--- src/rtl/mc_pkg.sv ---
// Shared encodings for the multi-cycle MIPS control FSM: states, opcode/funct
// constants, ALU control codes and datapath mux encodings.
package mc_pkg;

  typedef enum logic [3:0] {
    S_FETCH, S_DECODE, S_MEMADR, S_MEMRD, S_MEMWB, S_MEMWR, S_EXEC,
    S_ALUWB, S_BRANCH, S_ADDIEX, S_ADDIWB, S_JUMP, S_HALT
  } state_e;

  // Which kind of ALU operation the current state asks for.
  typedef enum logic [1:0] {AC_NONE, AC_ADD, AC_SUB, AC_FUNCT} alu_class_e;

  localparam logic [5:0] OP_RTYPE = 6'b000000;
  localparam logic [5:0] OP_LW    = 6'b100011;
  localparam logic [5:0] OP_SW    = 6'b101011;
  localparam logic [5:0] OP_BEQ   = 6'b000100;
  localparam logic [5:0] OP_ADDI  = 6'b001000;
  localparam logic [5:0] OP_J     = 6'b000010;

  localparam logic [5:0] FN_ADD = 6'b100000;
  localparam logic [5:0] FN_SUB = 6'b100010;
  localparam logic [5:0] FN_AND = 6'b100100;
  localparam logic [5:0] FN_OR  = 6'b100101;
  localparam logic [5:0] FN_SLT = 6'b101010;

  localparam logic [2:0] ALU_ADD = 3'b010;
  localparam logic [2:0] ALU_SUB = 3'b110;
  localparam logic [2:0] ALU_AND = 3'b000;
  localparam logic [2:0] ALU_OR  = 3'b001;
  localparam logic [2:0] ALU_SLT = 3'b111;

  localparam logic [1:0] PCSRC_PC4 = 2'b00;
  localparam logic [1:0] PCSRC_BR  = 2'b01;
  localparam logic [1:0] PCSRC_JMP = 2'b10;

  localparam logic [1:0] SRCB_B       = 2'b00;
  localparam logic [1:0] SRCB_FOUR    = 2'b01;
  localparam logic [1:0] SRCB_IMM     = 2'b10;
  localparam logic [1:0] SRCB_IMM_SH2 = 2'b11;

  typedef struct packed {
    logic       pc_write;
    logic [1:0] pc_src;
    logic       iord;
    logic       mem_read;
    logic       mem_write;
    logic       ir_write;
    logic       reg_write;
    logic       reg_dst;
    logic       mem_to_reg;
    logic       alu_src_a;
    logic [1:0] alu_src_b;
    logic       instr_done;
    logic       halted;
  } ctrl_t;

  function automatic logic is_mem_state(state_e s);
    return (s == S_FETCH) || (s == S_MEMRD) || (s == S_MEMWR);
  endfunction

endpackage

--- src/rtl/mc_control_if.sv ---
// Controller <-> datapath bundle: IR fields and status in, enables/selects out.
interface mc_control_if;
  logic [5:0] opcode;
  logic [5:0] funct;
  logic       zero;
  logic       mem_ready;
  logic       pc_write;
  logic [1:0] pc_src;
  logic       iord;
  logic       mem_read;
  logic       mem_write;
  logic       ir_write;
  logic       reg_write;
  logic       reg_dst;
  logic       mem_to_reg;
  logic       alu_src_a;
  logic [1:0] alu_src_b;
  logic [2:0] alu_ctrl;
  logic       instr_done;
  logic       halted;
  logic       mem_timeout;

  modport master (
    input  opcode, funct, zero, mem_ready,
    output pc_write, pc_src, iord, mem_read, mem_write, ir_write, reg_write,
           reg_dst, mem_to_reg, alu_src_a, alu_src_b, alu_ctrl, instr_done,
           halted, mem_timeout
  );

  modport slave (
    output opcode, funct, zero, mem_ready,
    input  pc_write, pc_src, iord, mem_read, mem_write, ir_write, reg_write,
           reg_dst, mem_to_reg, alu_src_a, alu_src_b, alu_ctrl, instr_done,
           halted, mem_timeout
  );
endinterface

--- src/rtl/mc_control_alu_decoder.sv ---
// Maps the state's ALU class and the R-type funct field to an ALU control code;
// funct_valid tells DECODE whether the R-type op is supported.
module alu_decoder
  import mc_pkg::*;
(
  input  alu_class_e alu_class,
  input  logic [5:0] funct,
  output logic [2:0] alu_ctrl,
  output logic       funct_valid
);

  logic [2:0] funct_ctrl;

  always_comb begin
    funct_valid = 1'b1;
    funct_ctrl  = ALU_AND;
    case (funct)
      FN_ADD:  funct_ctrl = ALU_ADD;
      FN_SUB:  funct_ctrl = ALU_SUB;
      FN_AND:  funct_ctrl = ALU_AND;
      FN_OR:   funct_ctrl = ALU_OR;
      FN_SLT:  funct_ctrl = ALU_SLT;
      default: funct_valid = 1'b0;
    endcase
  end

  always_comb begin
    alu_ctrl = 3'b000;
    case (alu_class)
      AC_ADD:   alu_ctrl = ALU_ADD;
      AC_SUB:   alu_ctrl = ALU_SUB;
      AC_FUNCT: alu_ctrl = funct_ctrl;
      default:  alu_ctrl = 3'b000;
    endcase
  end

endmodule

--- src/rtl/mc_control.sv ---
// Multi-cycle MIPS control FSM: sequences fetch/decode/execute over several
// cycles, stalls on mem_ready, halts on unsupported opcodes or memory timeout.
module mc_control
  import mc_pkg::*;
#(
  parameter int MEM_WAIT_MAX = 15
) (
  input  logic         clk,
  input  logic         reset,
  mc_control_if.master bus
);

  localparam int CW = $clog2(MEM_WAIT_MAX + 1);

  state_e     state_q, state_d;
  logic [CW-1:0] wait_q, wait_d;
  logic       timeout_q, timeout_d;
  ctrl_t      ctrl, ctrl_o;
  alu_class_e alu_class;
  logic [2:0] alu_ctrl;
  logic       funct_valid;

  alu_decoder u_alu_dec (
    .alu_class   (alu_class),
    .funct       (bus.funct),
    .alu_ctrl    (alu_ctrl),
    .funct_valid (funct_valid)
  );

  always_ff @(posedge clk or posedge reset) begin
    if (reset) begin
      state_q   <= S_FETCH;
      wait_q    <= '0;
      timeout_q <= 1'b0;
    end else begin
      state_q   <= state_d;
      wait_q    <= wait_d;
      timeout_q <= timeout_d;
    end
  end

  // ALU class depends on state only, keeping the decoder out of the FSM loop.
  always_comb begin
    alu_class = AC_NONE;
    case (state_q)
      S_FETCH, S_DECODE, S_MEMADR, S_ADDIEX: alu_class = AC_ADD;
      S_BRANCH:                              alu_class = AC_SUB;
      S_EXEC:                                alu_class = AC_FUNCT;
      default:                               alu_class = AC_NONE;
    endcase
  end

  always_comb begin
    state_d   = state_q;
    wait_d    = '0;
    timeout_d = timeout_q;
    ctrl      = '0;
    case (state_q)
      S_FETCH: begin
        ctrl.mem_read  = 1'b1;
        ctrl.alu_src_b = SRCB_FOUR;
        if (bus.mem_ready) begin
          ctrl.ir_write = 1'b1;
          ctrl.pc_write = 1'b1;
          ctrl.pc_src   = PCSRC_PC4;
          state_d       = S_DECODE;
        end
      end
      S_DECODE: begin
        ctrl.alu_src_b = SRCB_IMM_SH2;
        case (bus.opcode)
          OP_RTYPE:     state_d = funct_valid ? S_EXEC : S_HALT;
          OP_LW, OP_SW: state_d = S_MEMADR;
          OP_BEQ:       state_d = S_BRANCH;
          OP_ADDI:      state_d = S_ADDIEX;
          OP_J:         state_d = S_JUMP;
          default:      state_d = S_HALT;
        endcase
      end
      S_MEMADR: begin
        ctrl.alu_src_a = 1'b1;
        ctrl.alu_src_b = SRCB_IMM;
        state_d        = (bus.opcode == OP_SW) ? S_MEMWR : S_MEMRD;
      end
      S_MEMRD: begin
        ctrl.mem_read = 1'b1;
        ctrl.iord     = 1'b1;
        if (bus.mem_ready) state_d = S_MEMWB;
      end
      S_MEMWB: begin
        ctrl.reg_write  = 1'b1;
        ctrl.mem_to_reg = 1'b1;
        ctrl.instr_done = 1'b1;
        state_d         = S_FETCH;
      end
      S_MEMWR: begin
        ctrl.mem_write = 1'b1;
        ctrl.iord      = 1'b1;
        if (bus.mem_ready) begin
          ctrl.instr_done = 1'b1;
          state_d         = S_FETCH;
        end
      end
      S_EXEC: begin
        ctrl.alu_src_a = 1'b1;
        ctrl.alu_src_b = SRCB_B;
        state_d        = S_ALUWB;
      end
      S_ALUWB: begin
        ctrl.reg_write  = 1'b1;
        ctrl.reg_dst    = 1'b1;
        ctrl.instr_done = 1'b1;
        state_d         = S_FETCH;
      end
      S_BRANCH: begin
        ctrl.alu_src_a  = 1'b1;
        ctrl.alu_src_b  = SRCB_B;
        ctrl.pc_src     = PCSRC_BR;
        ctrl.pc_write   = bus.zero;
        ctrl.instr_done = 1'b1;
        state_d         = S_FETCH;
      end
      S_ADDIEX: begin
        ctrl.alu_src_a = 1'b1;
        ctrl.alu_src_b = SRCB_IMM;
        state_d        = S_ADDIWB;
      end
      S_ADDIWB: begin
        ctrl.reg_write  = 1'b1;
        ctrl.instr_done = 1'b1;
        state_d         = S_FETCH;
      end
      S_JUMP: begin
        ctrl.pc_write   = 1'b1;
        ctrl.pc_src     = PCSRC_JMP;
        ctrl.instr_done = 1'b1;
        state_d         = S_FETCH;
      end
      S_HALT:  ctrl.halted = 1'b1;
      default: state_d = S_HALT;
    endcase

    // Consecutive not-ready cycles in a memory state; the limit overrides stalling.
    if (is_mem_state(state_q) && !bus.mem_ready) begin
      if (wait_q == CW'(MEM_WAIT_MAX - 1)) begin
        state_d   = S_HALT;
        timeout_d = 1'b1;
      end else begin
        wait_d = wait_q + 1'b1;
      end
    end
  end

  // Reset is asynchronous, so gate outputs directly to kill strobes immediately.
  always_comb begin
    ctrl_o = reset ? '0 : ctrl;
  end

  assign bus.pc_write    = ctrl_o.pc_write;
  assign bus.pc_src      = ctrl_o.pc_src;
  assign bus.iord        = ctrl_o.iord;
  assign bus.mem_read    = ctrl_o.mem_read;
  assign bus.mem_write   = ctrl_o.mem_write;
  assign bus.ir_write    = ctrl_o.ir_write;
  assign bus.reg_write   = ctrl_o.reg_write;
  assign bus.reg_dst     = ctrl_o.reg_dst;
  assign bus.mem_to_reg  = ctrl_o.mem_to_reg;
  assign bus.alu_src_a   = ctrl_o.alu_src_a;
  assign bus.alu_src_b   = ctrl_o.alu_src_b;
  assign bus.instr_done  = ctrl_o.instr_done;
  assign bus.halted      = ctrl_o.halted;
  assign bus.alu_ctrl    = reset ? 3'b000 : alu_ctrl;
  assign bus.mem_timeout = reset ? 1'b0 : timeout_q;

endmodule

--- src/flat_wrapper.sv ---
// flat-port wrapper written by rule: the top's interface ports become plain ports
module mc_control_flat import mc_pkg::*;
#(
  parameter int MEM_WAIT_MAX = 15
)
  (clk, reset, bus_opcode, bus_funct, bus_zero, bus_mem_ready, bus_pc_write, bus_pc_src, bus_iord, bus_mem_read, bus_mem_write, bus_ir_write, bus_reg_write, bus_reg_dst, bus_mem_to_reg, bus_alu_src_a, bus_alu_src_b, bus_alu_ctrl, bus_instr_done, bus_halted, bus_mem_timeout);
  mc_control_if bus_i ();
  input  logic clk;
  input  logic reset;
  input wire logic [$bits(bus_i.opcode)-1:0] bus_opcode;
  input wire logic [$bits(bus_i.funct)-1:0] bus_funct;
  input wire logic [$bits(bus_i.zero)-1:0] bus_zero;
  input wire logic [$bits(bus_i.mem_ready)-1:0] bus_mem_ready;
  output wire logic [$bits(bus_i.pc_write)-1:0] bus_pc_write;
  output wire logic [$bits(bus_i.pc_src)-1:0] bus_pc_src;
  output wire logic [$bits(bus_i.iord)-1:0] bus_iord;
  output wire logic [$bits(bus_i.mem_read)-1:0] bus_mem_read;
  output wire logic [$bits(bus_i.mem_write)-1:0] bus_mem_write;
  output wire logic [$bits(bus_i.ir_write)-1:0] bus_ir_write;
  output wire logic [$bits(bus_i.reg_write)-1:0] bus_reg_write;
  output wire logic [$bits(bus_i.reg_dst)-1:0] bus_reg_dst;
  output wire logic [$bits(bus_i.mem_to_reg)-1:0] bus_mem_to_reg;
  output wire logic [$bits(bus_i.alu_src_a)-1:0] bus_alu_src_a;
  output wire logic [$bits(bus_i.alu_src_b)-1:0] bus_alu_src_b;
  output wire logic [$bits(bus_i.alu_ctrl)-1:0] bus_alu_ctrl;
  output wire logic [$bits(bus_i.instr_done)-1:0] bus_instr_done;
  output wire logic [$bits(bus_i.halted)-1:0] bus_halted;
  output wire logic [$bits(bus_i.mem_timeout)-1:0] bus_mem_timeout;
  assign bus_i.opcode = bus_opcode;
  assign bus_i.funct = bus_funct;
  assign bus_i.zero = bus_zero;
  assign bus_i.mem_ready = bus_mem_ready;
  assign bus_pc_write = bus_i.pc_write;
  assign bus_pc_src = bus_i.pc_src;
  assign bus_iord = bus_i.iord;
  assign bus_mem_read = bus_i.mem_read;
  assign bus_mem_write = bus_i.mem_write;
  assign bus_ir_write = bus_i.ir_write;
  assign bus_reg_write = bus_i.reg_write;
  assign bus_reg_dst = bus_i.reg_dst;
  assign bus_mem_to_reg = bus_i.mem_to_reg;
  assign bus_alu_src_a = bus_i.alu_src_a;
  assign bus_alu_src_b = bus_i.alu_src_b;
  assign bus_alu_ctrl = bus_i.alu_ctrl;
  assign bus_instr_done = bus_i.instr_done;
  assign bus_halted = bus_i.halted;
  assign bus_mem_timeout = bus_i.mem_timeout;
  mc_control #(.MEM_WAIT_MAX(MEM_WAIT_MAX)) u_core (.clk(clk), .reset(reset), .bus(bus_i));
endmodule
--- config.mk ---
export PLATFORM = asap7
export DESIGN_NAME = mc_control_flat
export DESIGN_NICKNAME = d
export VERILOG_FILES = /design/src/rtl/mc_pkg.sv /design/src/rtl/mc_control_if.sv /design/src/rtl/mc_control_alu_decoder.sv /design/src/rtl/mc_control.sv /design/src/flat_wrapper.sv
export SDC_FILE = /design/constraint.sdc
export NUM_CORES = 1
export LEC_CHECK = 0
export BUFFER_PORTS_ARGS = -buffer_cell BUFx3_ASAP7_75t_R
export CORE_UTILIZATION = 48
export CORNER = BC
export DETAILED_ROUTE_END_ITERATION = 7
export PLACE_DENSITY_LB_ADDON = 0.2
export SLEW_MARGIN = 20
export SYNTH_ARGS = -nofsm -noshare
export SYNTH_HDL_FRONTEND = slang
export SYNTH_SLANG_ARGS = --single-unit
--- constraint.sdc ---
# times in ps, capacitances in fF
create_clock -name clk -period 150 [get_ports clk]
set_input_delay 7.5 -clock clk [delete_from_list [all_inputs] [get_ports clk]]
set_output_delay 7.5 -clock clk [all_outputs]
set_load 5 [all_outputs]
==> impl_metrics.tcl, run 1 <==
set metrics [dict create \
    maxSlewViolCount 0 \
    setup_ws_ps -42.6 \
    tightest_slew_ps 42.9 \
    synth-xor-area-share_pct 5.09 \
    synth_compound_area_share_pct 21.3 \
    io_pins 35 \
    placed_area_um2 21.8 \
    slowest_delay_ps 40 \
    area_growth_pct 53.5 \
    yosys.area_share.simple_pct 41.8 \
    clock_path_buffers 2 \
    crit_fanout 6 \
    max_cap_violations 0 \
    p_leak_nw 17.3 \
    yosys_warnings 1 \
    min_period_ps 193 \
    synthesis.area_um2 16.0 \
    drtAntennaViolNets 0 \
    die_h_um 7.78 \
    critPathArrivalTime_ps 185 \
    stdcell_area_um2 24.6 \
    dpl.hpwl_um 309 \
    grt_max_degree 21 \
    power_density_nw_per_um2 45400 \
    netlist_instances 147 \
    use_m4_pct 2.03 \
    fin_nets 238 \
    post-route-period-util_pct 128 \
    numCtsBuffers 3 \
    grtUsageTotal_pct 8.69 \
    netlist-cell-type-count 29 \
    drive_gt1_share_pct 50.7 \
    synth.yosys.seq_area_share_pct 21.3 \
    cp_top_family "simple AND/OR/NAND/NOR gates" \
    grt_remaining_overflow 0 \
    gp_congestion 0.503 \
    root_buffer "BUFx2" \
    finalSetupTns_ps -853 \
    hold_class "input port to async pin" \
    slowest_stage "DFFASRHQNx1" \
    clk_pin_slew_ps 14 \
    portBuffers 34 \
    die_area_um2 60.5 \
    vdd_drop_max_mv 28.5 \
    drc 0 \
    drt_iter0_markers 35 \
    gr-usage-m3_pct 19.9 \
    setup_violations 27 \
    synth_comb_area_leader "simple AND/OR/NAND/NOR gates" \
    worstSetupStartpointType "register" \
    hold_viol 0 \
    worstPathCellList "BUFx3, AND4x1, AND4x1, OA211x2, AO21x2, BUFx6f" \
    slew_headroom_pct 86.6 \
    antenna_cells 0 \
    drt-total-wl_um 442 \
    num_rows 21 \
    grt_pass1_wl_um 674 \
    fmax_mhz 5190 \
    num_vias 1692 \
    grt_util_m2_pct 17.3 \
    status "finished, violations left" \
    clock_latency_ps 29 \
    die_w_um 7.78 \
    initial_core_util_pct 49.4 \
    syn-mean-instance-area_um2 0.109 \
    synth_seq_cells 9 \
    cts_tree "done" \
    grt_pass1_vias 1542 \
    hold_buffers 0 \
    clkSinkCount 9 \
    worst_ep_required_time_ps 143 \
    crit_top_cell "AND4x1" \
    path_class "register to output port" \
    viasPerCell 6.43 \
    violations "setup timing" \
    busiest_layer "M3" \
    path_buf_inv 2 \
    wl_per_cell_um 1.68 \
    clock_skew_ps 1.91 \
    dr.pass1.iters 6 \
    synthAdderAreaFrac_pct 0 \
    core-area_um2 32.5 \
    cp-end-kind "output port" \
    h-tree-depth 1 \
    grt_setup_unrepaired "true" \
]
[per-layer routing]
metal	routed length, µm	part of all wire [%]	up-vias
M4	57	13	28
M6	0	0	0
M7	0	0	-
M2	135	31	876
M5	19	4.3	0
M1	-	-	651
M3	230	52	137
[path summary, 6_finish.rpt]
check | from | to | slack (ps) | cells past startpoint
setup / recovery | u_core.state_q[3] | bus_alu_ctrl[1] | -43 | 6
hold / removal | reset | u_core.state_q[2] | 7 | 3
setup reg to reg | u_core.state_q[0] | u_core.state_q[1] | -39 | 7
hold reg to reg | u_core.timeout_q | u_core.timeout_q | 40 | 1
max in group asynchronous | reset | u_core.timeout_q | 124 | 3
min in group clk | bus_opcode[3] | u_core.state_q[2] | 13 | 4
[logic make-up after synthesis]
| family | Yosys count |
|---|---|
| AOI/OAI and AO/OA | 32 |
| xor gates and xnor gates | 5 |
| buffers and inverters | 28 |
| DFF | 9 |
| other | 1 |
| and+or+nand+nor | 72 |
[metrics by stage]
stage          hold slack (ps)  power [mW]  instances  util, %  setup slack (ps)
2_1_floorplan             25.3       0.683        155        -             -13.4
3_3_place_gp              39.5       0.856        241     67.2             -23.0
3_5_place_dp              40.9       0.865        241     67.2             -24.5
4_1_cts                   5.87        1.06        259     74.1             -41.2
5_1_grt                   9.02        1.14        263     75.9             -44.5
6_report                  6.64        1.12        263     75.9             -42.6
[worst register-to-register path, stage delays in order (launching register included)]
cell and delay, ps:
DFFASRHQNx1 51, BUFx3 22, BUFx6f 13, XNOR2x1 13
AND2x2 15, OA211x2 29, NAND2x2 14, OA211x2 20
[sequential cells by signal, indices dropped and copies added, names as in the netlist]
signal	flops
u_core.wait_q	4
u_core.state_q	4
u_core.timeout_q	1
[placed cells by master, fill, tap and decap left out, types with 6 or more instances in the layout]
master       instances
TIEHIx1              9
BUFx6f              13
INVx1               13
NOR2x1               8
AND3x1              10
OA21x2               6
BUFx3               57
AND4x1               7
DFFASRHQNx1          9
AND2x2               9
AO21x1              10
OR3x1               14
NAND2x1              9
[power breakdown]
group | internal (mW) | switching (mW) | leakage [nW]
Clock | 0.0353 | 0.0334 | 0.174
Sequential | 0.107 | 0.0288 | 0.973
Combinational | 0.488 | 0.425 | 16.1
[area by class of cell]
type | instances | area [µm²]
clock buffer | 4 | 0.292
tap | 42 | 1.22
sequential | 9 | 3.41
timing repair buffer | 72 | 7.12
multi-input combinational | 109 | 11.3
inverter | 18 | 0.875
fill | 163 | 7.83
tie | 9 | 0.394
[what timing repair did]
item | 4_1_cts | 5_1_grt
pin swaps | 13 | 6
gates resized for setup | 19 | 9
gates cloned | 0 | 1
endpoints found under the setup margin | 27 | 27
setup buffers | 14 | 4
[synth_stat cells]
| library cell | n | area share (%) |
|---|---|---|
| BUFx3 | 2 | 1.1 |
| OR2x2 | 2 | 1.1 |
| OR3x1 | 14 | 7.6 |
| XOR2x2 | 2 | 2.0 |
| AO21x1 | 11 | 6.0 |
| INVx2 | 2 | 0.73 |
| NAND3x1 | 1 | 1.0 |
| NAND2x2 | 1 | 0.91 |
| OAI21x1 | 4 | 2.9 |
| AND2x2 | 11 | 6.0 |
| BUFx2 | 7 | 3.2 |
| XNOR2x1 | 1 | 1.1 |
| AO32x1 | 1 | 0.73 |
| NAND2x1 | 10 | 5.5 |
| TIEHIx1 | 1 | 0.27 |
| AO221x1 | 3 | 2.7 |
| OR5x1 | 2 | 1.5 |
| OA211x2 | 3 | 2.2 |
| OA21x2 | 6 | 3.8 |
| NOR2x1 | 8 | 4.4 |
| OR4x1 | 4 | 2.5 |
| DFFASRHQNx1 | 9 | 21 |
| INVx1 | 16 | 4.4 |
| AOI21x1 | 4 | 2.9 |
| XNOR2x2 | 2 | 2.0 |
| AND5x1 | 2 | 1.5 |
| AND4x1 | 7 | 4.5 |
| BUFx6f | 1 | 0.91 |
| AND3x1 | 10 | 5.5 |
Note: power is estimated with default switching activity, not from simulation.
==> inputs of run 2 (changes only) <==
--- a/config.mk
+++ b/config.mk
@@ -10,6 +10,7 @@
 export CORNER = BC
 export DETAILED_ROUTE_END_ITERATION = 7
 export PLACE_DENSITY_LB_ADDON = 0.2
+export REMOVE_ABC_BUFFERS = 1
 export SLEW_MARGIN = 20
 export SYNTH_ARGS = -nofsm -noshare
 export SYNTH_HDL_FRONTEND = slang
==> run 2 against run 1 <==
Against the previous run: critical endpoint is now bus_alu_ctrl[2]; wire length is 13% lower; global-route usage decreased by 0.53 points; fmax up 0.48%; combinational power down 4.3%; first-iteration DRC count up 51%; sequential share of layout area increased by 0.17 points; the flow still finishes with violations (setup timing); highest routed layer unchanged.
==> impl_metrics.tcl, run 2 (synthesis gave the netlist of run 1 again) <==
set metrics [dict create \
    status "finished, violations left" \
    violations "setup timing" \
    vdd_drop_max_mv 26.0 \
    setup_violations 27 \
    viasPerCell 6.06 \
    p_leak_nw 17.4 \
    num_rows 21 \
    tightest_slew_ps 42.3 \
    setup_ws_ps -41.7 \
    clock_path_buffers 2 \
    initial_core_util_pct 49.4 \
    cts_tree "done" \
    grt_max_degree 21 \
    stdcell_area_um2 24.3 \
    rr_worst_depth 6 \
    worstPathCellList "BUFx6f, AND4x1, AND4x1, BUFx3, AO32x1, BUFx3" \
    h-tree-depth 1 \
    clock_latency_ps 28 \
    hold_class "input port to async pin" \
    area_growth_pct 51.7 \
    dpl.hpwl_um 303 \
    hold_buffers 0 \
    r2r-end "u_core.state_q[1]" \
    final_cell_mix "54 x BUFx3, 16 x INVx1, 15 x BUFx6f" \
    cp_top_family "buffers and inverters" \
    drive_gt1_share_pct 47.7 \
    grt_pass1_wl_um 646 \
    clkSinkCount 9 \
    drt-total-wl_um 385 \
    cp-end-kind "output port" \
    portBuffers 34 \
    drt_iter0_markers 53 \
    fin_nets 235 \
    post-route-period-util_pct 128 \
    total_power_mw 1.08 \
    path_class "register to output port" \
    layout_commonest_cell "BUFx3" \
    drtAntennaViolNets 0 \
    grt_remaining_overflow 0 \
    die_area_um2 60.5 \
    n_fill_cell 170 \
    placed_area_um2 22.0 \
    slowest_delay_ps 43 \
    die_w_um 7.78 \
    wl_m3_um 203 \
    path_buf_inv 3 \
    crit_fanout 6 \
    power_density_nw_per_um2 44200 \
    antenna_cells 0 \
    io_pins 35 \
    core-area_um2 32.5 \
    grt_pass1_vias 1505 \
    wl_m2_um 128 \
    dr_wl_m4_um 42 \
    slew_headroom_pct 86.8 \
    multi_input_area_um2 11.3 \
    dr.pass1.iters 4 \
    worst_ep_required_time_ps 143 \
    hold_viol 0 \
    finalSetupTns_ps -802 \
    fmax_mhz 5220 \
    r2r-start "u_core.state_q[2]" \
    min_period_ps 192 \
    grt_setup_unrepaired "true" \
    reg2reg_slack_ps -29 \
    critPathArrivalTime_ps 184 \
    wl_per_cell_um 1.48 \
    die_h_um 7.78 \
    final_core_utilization_pct 75.0 \
    slowest_stage "DFFASRHQNx1" \
    root_buffer "BUFx2" \
    num_vias 1575 \
    gp_congestion 0.539 \
    grtUsageTotal_pct 8.15 \
    clk_pin_slew_ps 13 \
    drc 0 \
    largest_registers "u_core.state_q: 4 flops, u_core.wait_q: 4 flops, u_core.timeout_q: 1 flops" \
    register_area_um2 3.41 \
    maxSlewViolCount 0 \
    clock_skew_ps 1.35 \
    max_cap_violations 0 \
    worstSetupStartpointType "register" \
    numCtsBuffers 3 \
]
## run 2: cell types whose count changed in the layout (fill, tap and decap cells not counted)
| cell | change |
|---|---|
| INVx2 | -2 |
| AO32x1 | +1 |
| BUFx6f | +2 |
| AO21x2 | -1 |
| INVx3 | -1 |
| BUFx3 | -3 |
| AO21x1 | +1 |
| AO32x2 | -1 |
| BUFx4f | -2 |
| INVx1 | +3 |
## run 2: layout make-up
cell class,count,share of cell area (%)
inverters,18,3.36
repair buffers,69,28.4
clock buffers,4,1.20
multi-input cells,109,46.4
well taps,42,5.03
flip-flops and latches,9,14.0
tie cells,9,1.62
## run 2: timing repair
action,4_1_cts,5_1_grt
pin swaps,18,8
resized for setup,19,7
gates cloned,0,0
endpoints found under the setup margin,27,27
setup buffers,8,4
## run 2: worst reg2reg max path: cells and delay by family (launching register included)
family,cells,stage delay (ps)
simple gates,2,27
buf+inv,2,38
compound gates,2,51
flops,1,49
## run 2: per-stage QoR
step	hold slack [ps]	setup slack, ps	std cells
floorplan	8.69	-57.8	145
global placement	38.6	-15.3	245
detailed placement	38.9	-17.6	245
CTS	7.35	-41.8	257
global route	9.86	-48.0	260
finish	8.04	-41.7	260
## run 2: worst max-delay path by stage
stage                              to              start  cells after the start
global placement    u_core.state_q[1]  u_core.state_q[2]                      5
CTS                   bus_alu_ctrl[2]  u_core.state_q[3]                      6
detailed placement  u_core.state_q[1]  u_core.state_q[2]                      5
finish                bus_alu_ctrl[2]  u_core.state_q[3]                      6
floorplan           u_core.state_q[1]  u_core.state_q[0]                      5
global route          bus_alu_ctrl[2]  u_core.state_q[1]                      6
## run 2: power by group
| group | switching (mW) | leakage, nW | total, mW | internal [mW] |
|---|---|---|---|---|
| logic | 0.406 | 16.2 | 0.874 | 0.468 |
| registers | 0.0264 | 0.973 | 0.134 | 0.107 |
| clock network | 0.0318 | 0.174 | 0.0670 | 0.0353 |
## run 2: per-layer routing
layer	vias to the layer above	share of wire, %	track usage [%]
M6	0	0	0
M4	18	11	3.43
M1	644	-	-
M3	95	53	17.9
M5	0	3.1	1.67
M7	-	0	0
M2	818	33	16.5
==> inputs of run 3 (changes only) <==
--- a/config.mk
+++ b/config.mk
@@ -5,8 +5,9 @@
 export SDC_FILE = /design/constraint.sdc
 export NUM_CORES = 1
 export LEC_CHECK = 0
+export ABC_AREA = 1
 export BUFFER_PORTS_ARGS = -buffer_cell BUFx3_ASAP7_75t_R
-export CORE_UTILIZATION = 48
+export CORE_UTILIZATION = 49
 export CORNER = BC
 export DETAILED_ROUTE_END_ITERATION = 7
 export PLACE_DENSITY_LB_ADDON = 0.2
==> run 3 against run 2 <==
Against the previous run: setup slack improved by 0.28 ps; combinational power grew 4.7%; non-clock buffer count up 1; global-route usage increased by 0.25 points; synthesized area rose by 7.8%; the run still ends with setup timing unresolved.
==> impl_metrics.tcl, run 3 <==
set metrics [dict create \
    status "finished, violations left" \
    violations "setup timing" \
    clk_pin_slew_ps 13 \
    netlist_instances 158 \
    clkSinkCount 9 \
    multi_input_area_um2 12.8 \
    drive_gt1_share_pct 44.9 \
    fin_nets 253 \
    io_pins 35 \
    worstSetupStartpointType "register" \
    synth_seq_cells 9 \
    clock_path_buffers 2 \
    drtAntennaViolNets 0 \
    min_period_ps 191 \
    p_leak_nw 17.4 \
    hold_class "input port to register" \
    numCtsBuffers 3 \
    drt_iter0_markers 30 \
    dpl.hpwl_um 339 \
    root_buffer "BUFx2" \
    crit_top_cell "BUFx6f" \
    cp-end-kind "output port" \
    clock_skew_ps 1.63 \
    grt_remaining_overflow 0 \
    fmax_mhz 5220 \
    critPathArrivalTime_ps 184 \
    synth.yosys.seq_area_share_pct 19.7 \
    setup_violations 27 \
    area_growth_pct 50.5 \
    post-route-period-util_pct 128 \
    synth.most_common_cell "NOR2x1" \
    path_buf_inv 4 \
    finalSetupTns_ps -765 \
    largest_registers "u_core.state_q: 4 flops, u_core.wait_q: 4 flops, u_core.timeout_q: 1 flops" \
    grt_pass1_vias 1605 \
    tightest_slew_ps 38.5 \
    power_density_nw_per_um2 42400 \
    maxSlewViolCount 0 \
    hold_viol 0 \
    slowest_stage "DFFASRHQNx1" \
    wl_per_cell_um 1.44 \
    layout_commonest_cell "BUFx3" \
    viasPerCell 5.45 \
    yosys.area.top_type "DFFASRHQNx1" \
    path_class "register to output port" \
    synth_area_leaders "DFFASRHQNx1 20%, NOR2x1 17%, NAND2x1 11%, AOI21x1 8.1%, AND3x1 7.1%" \
    setup_ws_ps -41.4 \
    core-area_um2 33.4 \
    netlist-cell-type-count 25 \
    worstPathCellList "BUFx6f, INVx4, NAND2x2, BUFx3, AND3x1, AO21x1, AND2x2, BUFx6f" \
    drc 0 \
    synth_top_cells_by_count "33 x NOR2x1, 21 x NAND2x1, 20 x INVx1" \
    grt_pass1_wl_um 664 \
    worst_ep_required_time_ps 143 \
    clock_latency_ps 28 \
    die_w_um 7.94 \
    slowest_delay_ps 42 \
    antenna_cells 0 \
    grt_max_degree 11 \
    register_area_um2 3.41 \
    syn-mean-instance-area_um2 0.109 \
    grtUsageTotal_pct 8.41 \
    hold_buffers 0 \
    crit_fanout 6 \
    vdd_drop_max_mv 30.2 \
    synthesis.area_um2 17.3 \
    dp_slack_ps -15.3 \
    n_fill_cell 192 \
    cp_top_family "buffers and inverters" \
    initial_core_util_pct 51.8 \
    async_reset_ff_share_pct 100 \
    slew_headroom_pct 88.0 \
    synth-main-ff-cell "DFFASRHQNx1" \
    yosysTopAreaCellShare_pct 19.7 \
    cts_tree "done" \
    die_h_um 7.94 \
    num_rows 21 \
    dr.pass1.iters 5 \
    portBuffers 34 \
    h-tree-depth 1 \
    max_cap_violations 0 \
    yosys_warnings 1 \
    die_area_um2 63.0 \
    gp_congestion 0.474 \
    final_cell_mix "61 x BUFx3, 27 x NOR2x1, 20 x NAND2x1" \
    drt-total-wl_um 399 \
    grt_setup_unrepaired "true" \
    num_vias 1516 \
]
## run 3: changes by cell type after synthesis, sizes merged, moves of 4 or more
cell,previous run,this run
INV,18,25
AND2,11,7
OR3,14,0
AOI21,4,12
AND3,10,14
AND4,7,0
OR4,4,0
AO21,11,7
OA21,6,1
BUF,10,4
NOR2,8,36
NAND2,11,25
## run 3: worst paths after layout
check / start / end / cells after the start / slack [ps]
max in group asynchronous: reset / u_core.wait_q[1] / 3 / 120
hold / removal: bus_mem_ready / u_core.wait_q[3] / 3 / 10
min in group asynchronous: reset / u_core.wait_q[3] / 3 / 11
hold reg to reg: u_core.timeout_q / u_core.timeout_q / 1 / 39
setup / recovery: u_core.state_q[1] / bus_reg_write / 8 / -41
setup reg to reg: u_core.state_q[2] / u_core.state_q[2] / 8 / -32
## run 3: metrics by stage
step | cells | instance area [µm²] | utilization (%) | power, mW | hold WS (ps)
final | 278 | 26.0 | 78.0 | 1.10 | 10.1
after global routing | 278 | 26.0 | 78.0 | 1.14 | 10.2
after CTS | 276 | 25.8 | 77.2 | 1.09 | 8.44
after detailed placement | 263 | 23.8 | 71.3 | 0.901 | 36.7
after global placement | 263 | 23.8 | 71.3 | 0.887 | 36.0
after floorplan | 162 | 17.2 | - | 0.618 | 15.6
## run 3: power breakdown
part / total (mW) / leakage [nW] / internal (mW) / switching (mW)
Clock: 0.0651 / 0.174 / 0.0352 / 0.0299
Sequential: 0.124 / 0.971 / 0.104 / 0.0199
Combinational: 0.915 / 16.3 / 0.435 / 0.480
## run 3: layer usage
| metal | global-route usage [%] | part of all wire [%] | vias up | routed length [µm] |
|---|---|---|---|---|
| M5 | 2.43 | 4.3 | 0 | 17 |
| M4 | 2.89 | 7.5 | 22 | 30 |
| M3 | 20.9 | 58 | 70 | 231 |
| M7 | 0 | 0 | - | 0 |
| M1 | - | - | 644 | - |
| M2 | 14.0 | 30 | 780 | 120 |
| M6 | 0 | 0 | 0 | 0 |
## run 3: worst reg2reg max path, stage by stage, from the launching register on
cell and delay (ps):
DFFASRHQNx1 54, BUFx3 23, NOR2x2 11, NAND2x2 9, BUFx3 14, BUFx3 12
AOI21x1 16, AOI21x1 15, NAND3x1 14
## run 3: logic make-up (layout without fill, tap and decap cells)
| kind of cell | after synthesis | after routing | share of synthesized area (%) |
|---|---|---|---|
| xor gates and xnor gates | 1 | 1 | 0.927 |
| DFF | 9 | 9 | 19.7 |
| AOI/OAI and AO/OA | 30 | 30 | 19.4 |
| and+or+nand+nor | 88 | 88 | 49.7 |
| other | 1 | 9 | 0.253 |
| buffers and inverters | 29 | 99 | 9.95 |
## run 3: repair_timing
item	in CTS	in global routing
setup buffers	11	5
pin swaps	20	12
endpoints found under the hold margin	0	0
endpoints found under the setup margin	26	27
gates resized for setup	19	3
cloned	0	0
## run 3: layout make-up
class,instances,area share [%]
Multi-Input combinational cell,119,49.1
Clock buffer,4,1.12
Sequential cell,9,13.1
Timing Repair Buffer,70,25.5
Inverter,25,4.93
Tap cell,42,4.71
Tie cell,9,1.51
